## config.mk

```make
export PLATFORM = ihp-sg13g2
export DESIGN_NAME = gpu_cmd_dispatcher
export DESIGN_NICKNAME = d
export VERILOG_FILES = /design/src/rtl/gpu_cmd_dispatcher.sv
export SDC_FILE = /design/constraint.sdc
export NUM_CORES = 1
export LEC_CHECK = 0
export BUFFER_PORTS_ARGS = -buffer_cell sg13g2_buf_4
export CORE_UTILIZATION = 30
export CTS_BUF_LIST = sg13g2_buf_8
export DETAILED_ROUTE_END_ITERATION = 6
export GPL_ROUTABILITY_DRIVEN = 0
export HOLD_SLACK_MARGIN = 0.06
export SETUP_SLACK_MARGIN = 0.05
export SYNTH_ARGS = -nofsm -noshare
export SYNTH_HDL_FRONTEND = slang
export SYNTH_SLANG_ARGS = --single-unit
```

## constraint.sdc

```tcl
create_clock -name clk -period 2.2 [get_ports clk]
set_clock_uncertainty 0.1 [all_clocks]
set_input_delay 0.55 -clock clk [delete_from_list [all_inputs] [get_ports clk]]
set_output_delay 0.55 -clock clk [all_outputs]
set_load 0.01 [all_outputs]
```

## src/rtl/gpu_cmd_dispatcher.sv

```systemverilog
// Command dispatcher between the GPU command FIFO and the raster engines.
// Pops one command at a time from a show-ahead FIFO and latches its fields.
// It pulses a start to the selected engine, then waits for that engine's
// done, with a watchdog that aborts engines that never finish.
// Illegal opcodes are popped, counted and dropped.
//
// Ports:
//   clk, n_rst              clock, synchronous active-low reset
//   fifo_empty_i            FIFO empty; head fields valid when low
//   opcode_i .. b_i         head command fields
//   done_*_i                single-cycle engine completion pulses
//   pop_o                   combinational FIFO pop (IDLE only)
//   x1_o .. b_o             fields of the last dispatched draw command
//   run_*_o                 one-cycle engine start pulses
//   abort_o                 one-cycle abort to all engines on timeout
//   busy_o                  high whenever not IDLE
//   illegal_o, err_count_o  dropped-opcode pulse and saturating count
module gpu_cmd_dispatcher #(
    parameter int WIDTH_BITS     = 10,
    parameter int HEIGHT_BITS    = 9,
    parameter int CHANNEL_BITS   = 8,
    parameter int TIMEOUT_BITS   = 16,
    parameter int TIMEOUT_CYCLES = 50000,
    parameter int ERR_BITS       = 4
) (
    input  logic                    clk,
    input  logic                    n_rst,
    input  logic                    fifo_empty_i,
    input  logic [3:0]              opcode_i,
    input  logic [WIDTH_BITS-1:0]   x1_i,
    input  logic [WIDTH_BITS-1:0]   x2_i,
    input  logic [HEIGHT_BITS-1:0]  y1_i,
    input  logic [HEIGHT_BITS-1:0]  y2_i,
    input  logic [WIDTH_BITS-1:0]   rad_i,
    input  logic [CHANNEL_BITS-1:0] r_i,
    input  logic [CHANNEL_BITS-1:0] g_i,
    input  logic [CHANNEL_BITS-1:0] b_i,
    input  logic                    done_line_i,
    input  logic                    done_fill_i,
    input  logic                    done_circle_i,
    output logic                    pop_o,
    output logic [WIDTH_BITS-1:0]   x1_o,
    output logic [WIDTH_BITS-1:0]   x2_o,
    output logic [HEIGHT_BITS-1:0]  y1_o,
    output logic [HEIGHT_BITS-1:0]  y2_o,
    output logic [WIDTH_BITS-1:0]   rad_o,
    output logic [CHANNEL_BITS-1:0] r_o,
    output logic [CHANNEL_BITS-1:0] g_o,
    output logic [CHANNEL_BITS-1:0] b_o,
    output logic                    run_line_o,
    output logic                    run_fill_o,
    output logic                    run_circle_o,
    output logic                    abort_o,
    output logic                    busy_o,
    output logic                    illegal_o,
    output logic [ERR_BITS-1:0]     err_count_o
);

    typedef enum logic [1:0] {
        S_IDLE,
        S_DISPATCH,
        S_WAIT
    } state_t;

    localparam logic [3:0] OP_NOP  = 4'h0;
    localparam logic [3:0] OP_LINE = 4'h4;
    localparam logic [3:0] OP_FILL = 4'h5;
    localparam logic [3:0] OP_CIRC = 4'h6;

    localparam bit TO_EN = (TIMEOUT_CYCLES != 0);
    localparam logic [TIMEOUT_BITS-1:0] TO_LAST =
        TIMEOUT_BITS'(TIMEOUT_CYCLES - 1);

    state_t                  state_q, state_d;
    logic [3:0]              op_q, op_d;
    logic [TIMEOUT_BITS-1:0] cnt_q, cnt_d;
    logic [WIDTH_BITS-1:0]   x1_q, x1_d, x2_q, x2_d, rad_q, rad_d;
    logic [HEIGHT_BITS-1:0]  y1_q, y1_d, y2_q, y2_d;
    logic [CHANNEL_BITS-1:0] r_q, r_d, g_q, g_d, b_q, b_d;
    logic                    rl_q, rl_d, rf_q, rf_d, rc_q, rc_d;
    logic                    abort_q, abort_d, ill_q, ill_d;
    logic [ERR_BITS-1:0]     err_q, err_d;
    logic                    pop;
    logic                    legal;
    logic                    act_done;

    assign legal = (opcode_i == OP_LINE) || (opcode_i == OP_FILL) ||
                   (opcode_i == OP_CIRC);

    // Only the engine that was started may end the WAIT.
    assign act_done = ((op_q == OP_LINE) && done_line_i) ||
                      ((op_q == OP_FILL) && done_fill_i) ||
                      ((op_q == OP_CIRC) && done_circle_i);

    always_comb begin
        state_d = state_q;
        op_d    = op_q;
        cnt_d   = cnt_q;
        x1_d    = x1_q;
        x2_d    = x2_q;
        y1_d    = y1_q;
        y2_d    = y2_q;
        rad_d   = rad_q;
        r_d     = r_q;
        g_d     = g_q;
        b_d     = b_q;
        err_d   = err_q;
        rl_d    = 1'b0;
        rf_d    = 1'b0;
        rc_d    = 1'b0;
        abort_d = 1'b0;
        ill_d   = 1'b0;
        pop     = 1'b0;
        unique case (state_q)
            S_IDLE: begin
                if (!fifo_empty_i) begin
                    pop  = 1'b1;
                    op_d = opcode_i;
                    if (legal) begin
                        x1_d    = x1_i;
                        x2_d    = x2_i;
                        y1_d    = y1_i;
                        y2_d    = y2_i;
                        rad_d   = rad_i;
                        r_d     = r_i;
                        g_d     = g_i;
                        b_d     = b_i;
                        rl_d    = (opcode_i == OP_LINE);
                        rf_d    = (opcode_i == OP_FILL);
                        rc_d    = (opcode_i == OP_CIRC);
                        state_d = S_DISPATCH;
                    end else if (opcode_i != OP_NOP) begin
                        ill_d = 1'b1;
                        if (err_q != '1) begin
                            err_d = err_q + 1'b1;
                        end
                    end
                end
            end
            S_DISPATCH: begin
                cnt_d   = '0;
                state_d = S_WAIT;
            end
            S_WAIT: begin
                // Done takes priority over a coincident timeout.
                if (act_done) begin
                    state_d = S_IDLE;
                end else if (TO_EN && (cnt_q == TO_LAST)) begin
                    abort_d = 1'b1;
                    state_d = S_IDLE;
                end else begin
                    cnt_d = cnt_q + 1'b1;
                end
            end
            default: state_d = S_IDLE;
        endcase
    end

    always_ff @(posedge clk) begin
        if (!n_rst) begin
            state_q <= S_IDLE;
            op_q    <= '0;
            cnt_q   <= '0;
            x1_q    <= '0;
            x2_q    <= '0;
            y1_q    <= '0;
            y2_q    <= '0;
            rad_q   <= '0;
            r_q     <= '0;
            g_q     <= '0;
            b_q     <= '0;
            rl_q    <= 1'b0;
            rf_q    <= 1'b0;
            rc_q    <= 1'b0;
            abort_q <= 1'b0;
            ill_q   <= 1'b0;
            err_q   <= '0;
        end else begin
            state_q <= state_d;
            op_q    <= op_d;
            cnt_q   <= cnt_d;
            x1_q    <= x1_d;
            x2_q    <= x2_d;
            y1_q    <= y1_d;
            y2_q    <= y2_d;
            rad_q   <= rad_d;
            r_q     <= r_d;
            g_q     <= g_d;
            b_q     <= b_d;
            rl_q    <= rl_d;
            rf_q    <= rf_d;
            rc_q    <= rc_d;
            abort_q <= abort_d;
            ill_q   <= ill_d;
            err_q   <= err_d;
        end
    end

    // Gated with reset so every output reads 0 while reset is held.
    assign pop_o        = pop && n_rst;
    assign x1_o         = x1_q;
    assign x2_o         = x2_q;
    assign y1_o         = y1_q;
    assign y2_o         = y2_q;
    assign rad_o        = rad_q;
    assign r_o          = r_q;
    assign g_o          = g_q;
    assign b_o          = b_q;
    assign run_line_o   = rl_q;
    assign run_fill_o   = rf_q;
    assign run_circle_o = rc_q;
    assign abort_o      = abort_q;
    assign busy_o       = (state_q != S_IDLE);
    assign illegal_o    = ill_q;
    assign err_count_o  = err_q;

endmodule
```

==> metrics.cfg, run 1 <==
[outcome]
status = finished with violations
violations = max-fanout violations

[die]
io_pins = 165
die-area_um2 = 42130
core_um2 = 28260
start_util_pct = 30.77
die_x_um = 205.3
nWellTaps = 0
fp-row-count = 44
die_h_um = 205.3

[logic_synthesis]
synth.yosys.seq_area_share_pct = 58.02
yosysWarningCount = 1
netlist_top_cells_area = dfrbpq_1 (58%), mux2_1 (16%), and2_1 (8.3%)
yosys.area.top_type_share_pct = 58.02
syn_inst = 422
syn_area_um2 = 8696
ys_seq_elements = 103
synth_area_per_cell_um2 = 20.61
yosys.cell_types.count = 29
yosysTopAreaCell = dfrbpq_1

[final_layout]
num-fill-cells = 1675
layout.nets = 797
final_common_cell = buf_4
drive_gt1_share_pct = 26.18
most-common-layout-cells = buf_4 (166), dfrbpq_1 (103), tiehi (103)
areaGrowthSynthToFinish_pct = 41.06
num_antenna_cells = 0
register_area_um2 = 5046
multi_input_area_um2 = 3282

[min_path]
min_from = op_q[3]
min_path_type = reg2reg

[worst_setup_path]
worst_path_most_repeated_cell = buf_4
crit_start = fifo_empty_i
path_cells = buf_4 -> nor3_2 -> inv_1 -> nor2_1 -> buf_4
critical_path_buf_inv_count = 3
cp_slowest_stage_delay_ns = 0.20
path_delay_family = buffers and inverters
cp.required_ns = 1.55
start_kind = input pin
cp_max_fo = 7
timing.rr.start = cnt_q[0]
crit_slowest_cell = inv_1
crit_path_end_kind = output pin
cp.arrival_ns = 1.19
crit_type = in2out

[sta]
worstMarginPinSlew_ns = 0.3009
fin_crit_ns = 1.836
maxSlewHeadroom_pct = 88.00
finalCritPeriodShare_pct = 83.47
rsz0062_at_grt = no
setup_ws_ns = 0.3636
drv_fanout = 1
setup_viol_count_final = 0
tns_ns = 0
holdWs_ns = 0.1999
max_freq_mhz = 544.5
drv_slew = 0
hold_viol = 0

[cts]
ctsHoldBuffers = 0
postCtsSetupBuffers = 0
cts_resized = 0
path_clk_slew_ns = 0.03
cts-buffers-inserted = 17
cts.sinks = 103
clock_latency_ns = 0.23
clockRootBuffer = buf_8
clockBufferDepth = 2
htreeDepth = 4
cts_tree = done

[grt]
antenna_found_initial = 0
grt_max_degree = 17
grt_remaining_overflow = 0
track_usage_pct = 5.746
first_global_vias = 3857
grt_pass1_wl_mm = 27.12

[placed_design]
post-place-ws_ns = 0.2017
hpwl_mm = 15.06
port_buffers = 164

[detailed_routing]
ant_nets = 0
routed_wl_mm = 17.78
drcViolationCount = 0
drt_iter0_markers = 88
first_pass_iters = 4
dr_total_vias = 3529
wl_per_cell_um = 24.62
via_per_inst = 4.888

[pwr]
total_power_mw = 3.939
power.leakage_nw = 1086
vdd_drop_max_v = 0.003557
power_density_nw_per_um2 = 321.1

[job]
cap_violations = 0

## worst register-to-register path, stage by stage (launching register included)
cell and delay, ns:
dfrbpq_1 0.23, nand4_1 0.27, nor4_1 0.28, a221oi_1 0.18, buf_1 0.17, buf_1 0.17
a21o_1 0.15, a21oi_1 0.06
## final cells by class
cell class                      count  share of cell area (%)
Multi-Input combinational cell    275                   26.76
Clock inverter                      9                  0.3993
Sequential cell                   103                   41.13
Timing Repair Buffer              199                   21.64
Clock buffer                       17                   3.269
Tie cell                          103                   6.094
Inverter                           16                  0.7100
## final timing paths
check / endpoint / slack [ns] / cells after the start
worst min register to register: op_q[3] / 0.20 / 2
worst max-delay path: pop_o / 0.36 / 5
worst max register to register: cnt_q[6] / 0.47 / 7
worst min-delay path: op_q[3] / 0.20 / 2
## through the flow
step	instances	util, %	instance area, µm²
final	722	43.41	12270
after global routing	722	43.41	12270
after CTS	722	43.41	12270
after detailed placement	696	41.81	11820
after global placement	696	41.81	11820
after floorplan	524	-	9437
## synth_stat cells, drive strengths merged
cell type / instances
and2: 80
mux2: 77
nor2: 10
dfrbpq: 103
or2: 4
and3: 1
inv: 16
nand3b: 1
nor4: 5
a21oi: 20
o21ai: 3
nor3: 6
buf: 27
and4: 6
a21o: 12
or3: 1
a221oi: 2
tiehi: 1
nor2b: 1
nand2b: 5
nand2: 19
a22oi: 1
nand3: 16
nand4: 5
## sequential cells by signal, summed over array words and instances, names as in the netlist, 2 cells and up
| signal | cells |
|---|---|
| cnt_q | 16 |
| rad_o | 10 |
| x1_o | 10 |
| x2_o | 10 |
| y1_o | 9 |
| y2_o | 9 |
| b_o | 8 |
| g_o | 8 |
| r_o | 8 |
| err_count_o | 4 |
| op_q | 4 |
| state_q | 2 |
## layer usage
layer   wire [µm]  track usage [%]  vias to the layer above
Metal1          -                -                     2011
Metal3       7659            8.977                       18
Metal5          0                0                        -
Metal2      10050            14.53                     1500
Metal4         67          0.06327                        0
## kinds of logic (layout without fill, tap and decap cells)
| kind of cell | after synthesis | in the layout | share of synthesized area [%] |
|---|---|---|---|
| compound gates | 38 | 38 | 4.673 |
| other cells | 1 | 103 | 0.08346 |
| flops | 103 | 103 | 58.02 |
| simple gates | 160 | 160 | 17.00 |
| buf+inv | 43 | 241 | 4.152 |
| mux | 77 | 77 | 16.07 |
## power by group
group          switching, mW  internal [mW]
sequential            0.0202           2.59
clock                  0.452          0.576
combinational          0.119          0.178
Power figures use the tool's default switching activity.
==> inputs of run 2 (changes only) <==
==> constraint.sdc (replaced) <==
create_clock -name clk -period 1.9 [get_ports clk]
set_clock_uncertainty 0.1 [all_clocks]
set_input_delay 0.475 -clock clk [delete_from_list [all_inputs] [get_ports clk]]
set_output_delay 0.475 -clock clk [all_outputs]
set_load 0.01 [all_outputs]
==> run 2 against run 1 <==
Net effect:
- the flow still finishes with violations (max-fanout violations)
- routed wire length increased by 0.71%
- non-clock buffer count increased by 1
- flip-flop and latch count unchanged
- sequential share of layout area decreased by 0.29 points
- hold slack got worse by 0.0017 ns
- final area increased by 0.71%
- total power increased by 17%
- register-to-register slack got worse by 0.24 ns
- highest routed layer unchanged
==> metrics.cfg, run 2 (synthesis results as in run 1) <==
[outcome]
status = finished with violations
violations = max-fanout violations

[pwr]
vdd_drop_max_v = 0.006136
power.leakage_nw = 1080
power_density_nw_per_um2 = 371.6

[final_layout]
final_common_cell = buf_4
largest-register = cnt_q
most-common-layout-cells = buf_4 (170), dfrbpq_1 (103), tiehi (103)
fin_cells = 723
num_antenna_cells = 0
layout.nets = 798
drive_gt1_share_pct = 27.25
largest_reg_flops = 16
fin_util_pct = 43.71
num-fill-cells = 1681
areaGrowthSynthToFinish_pct = 42.06

[detailed_routing]
dr_total_vias = 3588
drcViolationCount = 0
via_per_inst = 4.963
drt_iter0_markers = 212
first_pass_iters = 4
routed_wl_mm = 17.90
ant_nets = 0
wl_per_cell_um = 24.76

[sta]
worstMarginPinSlew_ns = 0.2970
drv_fanout = 1
tns_ns = 0
finalCritPeriodShare_pct = 87.63
hold_viol = 0
fin_crit_ns = 1.665
maxSlewHeadroom_pct = 88.15
rsz0062_at_grt = no
holdWs_ns = 0.1983
setup_viol_count_final = 0
max_freq_mhz = 600.6
drv_slew = 0

[placed_design]
port_buffers = 164
hpwl_mm = 14.82
dp_cells = 697

[worst_setup_path]
rr_worst_depth = 7
cp.required_ns = 1.91
path_cells = nand4_1 -> nor4_1 -> a221oi_1 -> buf_1 -> buf_1 -> a21o_1 -> a21oi_1
crit_slowest_cell = nand4_1
worst_path_most_repeated_cell = buf_1
cp_slowest_stage_delay_ns = 0.28
crit_path_end_kind = flop
cp_max_fo = 8
cp_num_cells = 7
crit_type = reg2reg
critical_path_buf_inv_count = 2
path_delay_family = simple AND/OR/NAND/NOR gates
cp.arrival_ns = 1.67
start_kind = flop

[cts]
clockBufferDepth = 2
clockRootBuffer = buf_8
cts-buffers-inserted = 17
cts.sinks = 103
postCtsSetupBuffers = 0
htreeDepth = 4
path_clk_slew_ns = 0.03
clock_latency_ns = 0.23
cts_tree = done
ctsHoldBuffers = 0
cts_resized = 0

[die]
start_util_pct = 30.77
fp-row-count = 44
die_h_um = 205.3
core_um2 = 28260
io_pins = 165
nWellTaps = 0
die_x_um = 205.3
die-area_um2 = 42130

[grt]
grt_pass1_wl_mm = 27.19
grt_remaining_overflow = 0
grt_max_degree = 17
first_global_vias = 3949
track_usage_pct = 5.790
antenna_found_initial = 0

[job]
cap_violations = 0

[min_path]
min_path_type = reg2reg
min_delay_path_depth = 2

[run 2: cell types whose count changed in the layout (fill, tap and decap cells not counted), sizes merged]
| cell | previous run | this run |
|---|---|---|
| buf | 216 | 217 |
[run 2: area by class of cell]
class                      count  area (µm²)  share of cell area (%)
clock buffer                  17       401.0                   3.246
timing repair buffer         200        2742                   22.19
sequential                   103        5046                   40.84
inverter                      16       87.09                  0.7050
multi-input combinational    275        3282                   26.57
clock inverter                 9       48.99                  0.3965
tie                          103       747.5                   6.051
[run 2: worst paths after layout]
check,start,to,slack (ns)
max reg2reg,cnt_q[0],cnt_q[2],0.23
min,op_q[3],op_q[3],0.20
max,cnt_q[0],cnt_q[2],0.23
min reg2reg,op_q[3],op_q[3],0.20
[run 2: worst register-to-register path, stage delays in order (launching register included)]
cell	delay [ns]
dfrbpq_1	0.23
nand4_1	0.28
nor4_1	0.27
a221oi_1	0.14
buf_1	0.16
buf_1	0.16
a21o_1	0.14
a21oi_1	0.06
[run 2: power by group]
part / switching [mW] / internal [mW]
sequential: 0.0235 / 3.00
clock: 0.547 / 0.667
combinational: 0.139 / 0.213
[run 2: routing by layer]
metal | track usage (%) | wire [µm] | up-vias
Metal3 | 9.133 | 7869 | 42
Metal2 | 14.59 | 9870 | 1540
Metal4 | 0 | 163 | 0
Metal5 | 0 | 0 | -
Metal1 | - | - | 2006
[run 2: metrics by stage]
step	total power, mW	setup WS, ns	cell area, µm²
global route	4.749	0.06642	12350
CTS	4.637	0.2424	12350
detailed placement	3.408	0.1213	11900
floorplan	3.209	0.4101	9437
finish	4.591	0.2350	12350
global placement	3.403	0.1207	11900
==> inputs of run 3 (changes only) <==
--- a/config.mk
+++ b/config.mk
@@ -6,11 +6,13 @@
 export NUM_CORES = 1
 export LEC_CHECK = 0
 export BUFFER_PORTS_ARGS = -buffer_cell sg13g2_buf_4
+export CORE_MARGIN = 25
 export CORE_UTILIZATION = 30
 export CTS_BUF_LIST = sg13g2_buf_8
 export DETAILED_ROUTE_END_ITERATION = 6
 export GPL_ROUTABILITY_DRIVEN = 0
 export HOLD_SLACK_MARGIN = 0.06
+export PLACE_DENSITY = 0.6
 export SETUP_SLACK_MARGIN = 0.05
 export SYNTH_ARGS = -nofsm -noshare
 export SYNTH_HDL_FRONTEND = slang
==> run 3 against run 2 <==
Net effect:
- the run still ends with max-fanout violations unresolved
- combinational power decreased by 1%
- sequential power hardly changed
- final area shrank 0.73%
- final cell count decreased by 0.28%
- routed wire length grew 9.5%
- die area grew 15%
- total power down 0.20%
- via count is 1.4% higher
- global-route usage is 0.34 points lower
- largest cell class unchanged
==> metrics.cfg, run 3 (synthesis results as in run 1) <==
[outcome]
status = finished with violations
violations = max-fanout violations

[cts]
clockBufferDepth = 2
postCtsSetupBuffers = 0
htreeDepth = 4
cts_tree = done
ctsHoldBuffers = 0
clockRootBuffer = buf_8
cts-buffers-inserted = 17
path_clk_slew_ns = 0.03
clock_latency_ns = 0.24
cts.sinks = 103
cts_resized = 0

[placed_design]
dp_cells = 695
hpwl_mm = 16.37
port_buffers = 164

[worst_setup_path]
rrSetupSlack_ns = 0.33
start_kind = input pin
crit_type = in2out
cp.arrival_ns = 1.11
critical_path_buf_inv_count = 4
path_delay_family = buffers and inverters
rr_worst_depth = 8
cp.required_ns = 1.32
cp_slowest_stage_delay_ns = 0.14
worst_path_most_repeated_cell = buf_4
timing.rr.start = cnt_q[0]
crit_path_end_kind = output pin
crit_slowest_cell = buf_1
cp_max_fo = 7
path_cells = buf_4 -> nor3_2 -> buf_1 -> inv_1 -> nor2_1 -> buf_4
r2r_end = cnt_q[2]

[final_layout]
largest-register = cnt_q
drive_gt1_share_pct = 26.49
largest_reg_flops = 16
layout.nets = 796
num-fill-cells = 1689
fin_cells = 721
num_antenna_cells = 0
areaGrowthSynthToFinish_pct = 41.02
most-common-layout-cells = buf_4 (166), dfrbpq_1 (103), tiehi (103)
fin_util_pct = 43.52
final_common_cell = buf_4

[grt]
grt_pass1_wl_mm = 28.92
track_usage_pct = 5.450
antenna_found_initial = 0
first_global_vias = 3939
grt_max_degree = 17
grt_remaining_overflow = 0

[job]
cap_violations = 0

[sta]
drv_slew = 0
max_freq_mhz = 593.4
tns_ns = 0
drv_fanout = 1
rsz0062_at_grt = no
setup_viol_count_final = 0
hold_viol = 0
finalCritPeriodShare_pct = 88.70
fin_crit_ns = 1.685
worstMarginPinSlew_ns = 0.2761
maxSlewHeadroom_pct = 88.99

[pwr]
power.leakage_nw = 1076
vdd_drop_max_v = 0.009539
power_density_nw_per_um2 = 373.6

[detailed_routing]
first_pass_iters = 4
ant_nets = 0
drcViolationCount = 0
drt_iter0_markers = 144
dr_total_vias = 3639
routed_wl_mm = 19.61
wl_per_cell_um = 27.19
via_per_inst = 5.047

[min_path]
min_to = op_q[3]
min_from = op_q[3]
min_path_type = reg2reg
min_delay_path_depth = 2

[die]
die-area_um2 = 48510
die_x_um = 220.3
core_um2 = 28180
die_h_um = 220.3
io_pins = 165
start_util_pct = 30.86
fp-row-count = 44
nWellTaps = 0

run 3: cell types whose count changed in the layout (fill, tap and decap cells not counted), sizes merged:
cell,delta
buf,-2
run 3: through the flow:
step                hold WS (ns)  area (µm²)  power [mW]  setup WS (ns)
floorplan                 0.1755        9437       3.209         0.4101
global placement          0.1914       11810       3.400         0.2065
detailed placement        0.1963       11810       3.405         0.1408
CTS                       0.2067       12260       4.629         0.2125
global route              0.2368       12260       4.736         0.1438
finish                    0.2127       12260       4.582         0.2147
run 3: worst min-delay path, stage by stage (launching register included):
cell and delay, ns:
dfrbpq_1 0.17, nand2_1 0.03, a21oi_1 0.06
run 3: area by class of cell:
type | instances | area (µm²) | share of cell area [%]
flip-flops and latches | 103 | 5046 | 41.15
multi-input cells | 275 | 3282 | 26.76
repair buffers | 198 | 2651 | 21.62
tie cells | 103 | 747.5 | 6.096
clock buffers | 17 | 401.0 | 3.270
inverters | 16 | 87.09 | 0.7102
clock inverters | 9 | 48.99 | 0.3995
run 3: where the power goes:
| group | switching [mW] | internal (mW) | total, mW |
|---|---|---|---|
| clock | 0.543 | 0.667 | 1.21 |
| sequential | 0.0231 | 3.00 | 3.02 |
| combinational | 0.140 | 0.206 | 0.347 |
run 3: worst max path at each step:
stage | to | slack, ns | cells after the start | from
CTS | pop_o | 0.21 | 6 | fifo_empty_i
floorplan | pop_o | 0.41 | 4 | n_rst
detailed placement | cnt_q[3] | 0.14 | 9 | done_line_i
finish | pop_o | 0.21 | 6 | fifo_empty_i
global placement | cnt_q[6] | 0.21 | 9 | done_line_i
global route | pop_o | 0.14 | 6 | fifo_empty_i
run 3: metal layers:
layer | wire [µm] | part of all wire (%) | track usage [%] | up-vias
Metal2 | 11010 | 56 | 13.92 | 1608
Metal5 | 0 | 0 | 0 | -
Metal3 | 8464 | 43 | 8.467 | 32
Metal4 | 133 | 0.68 | 0 | 0
Metal1 | - | - | - | 1999
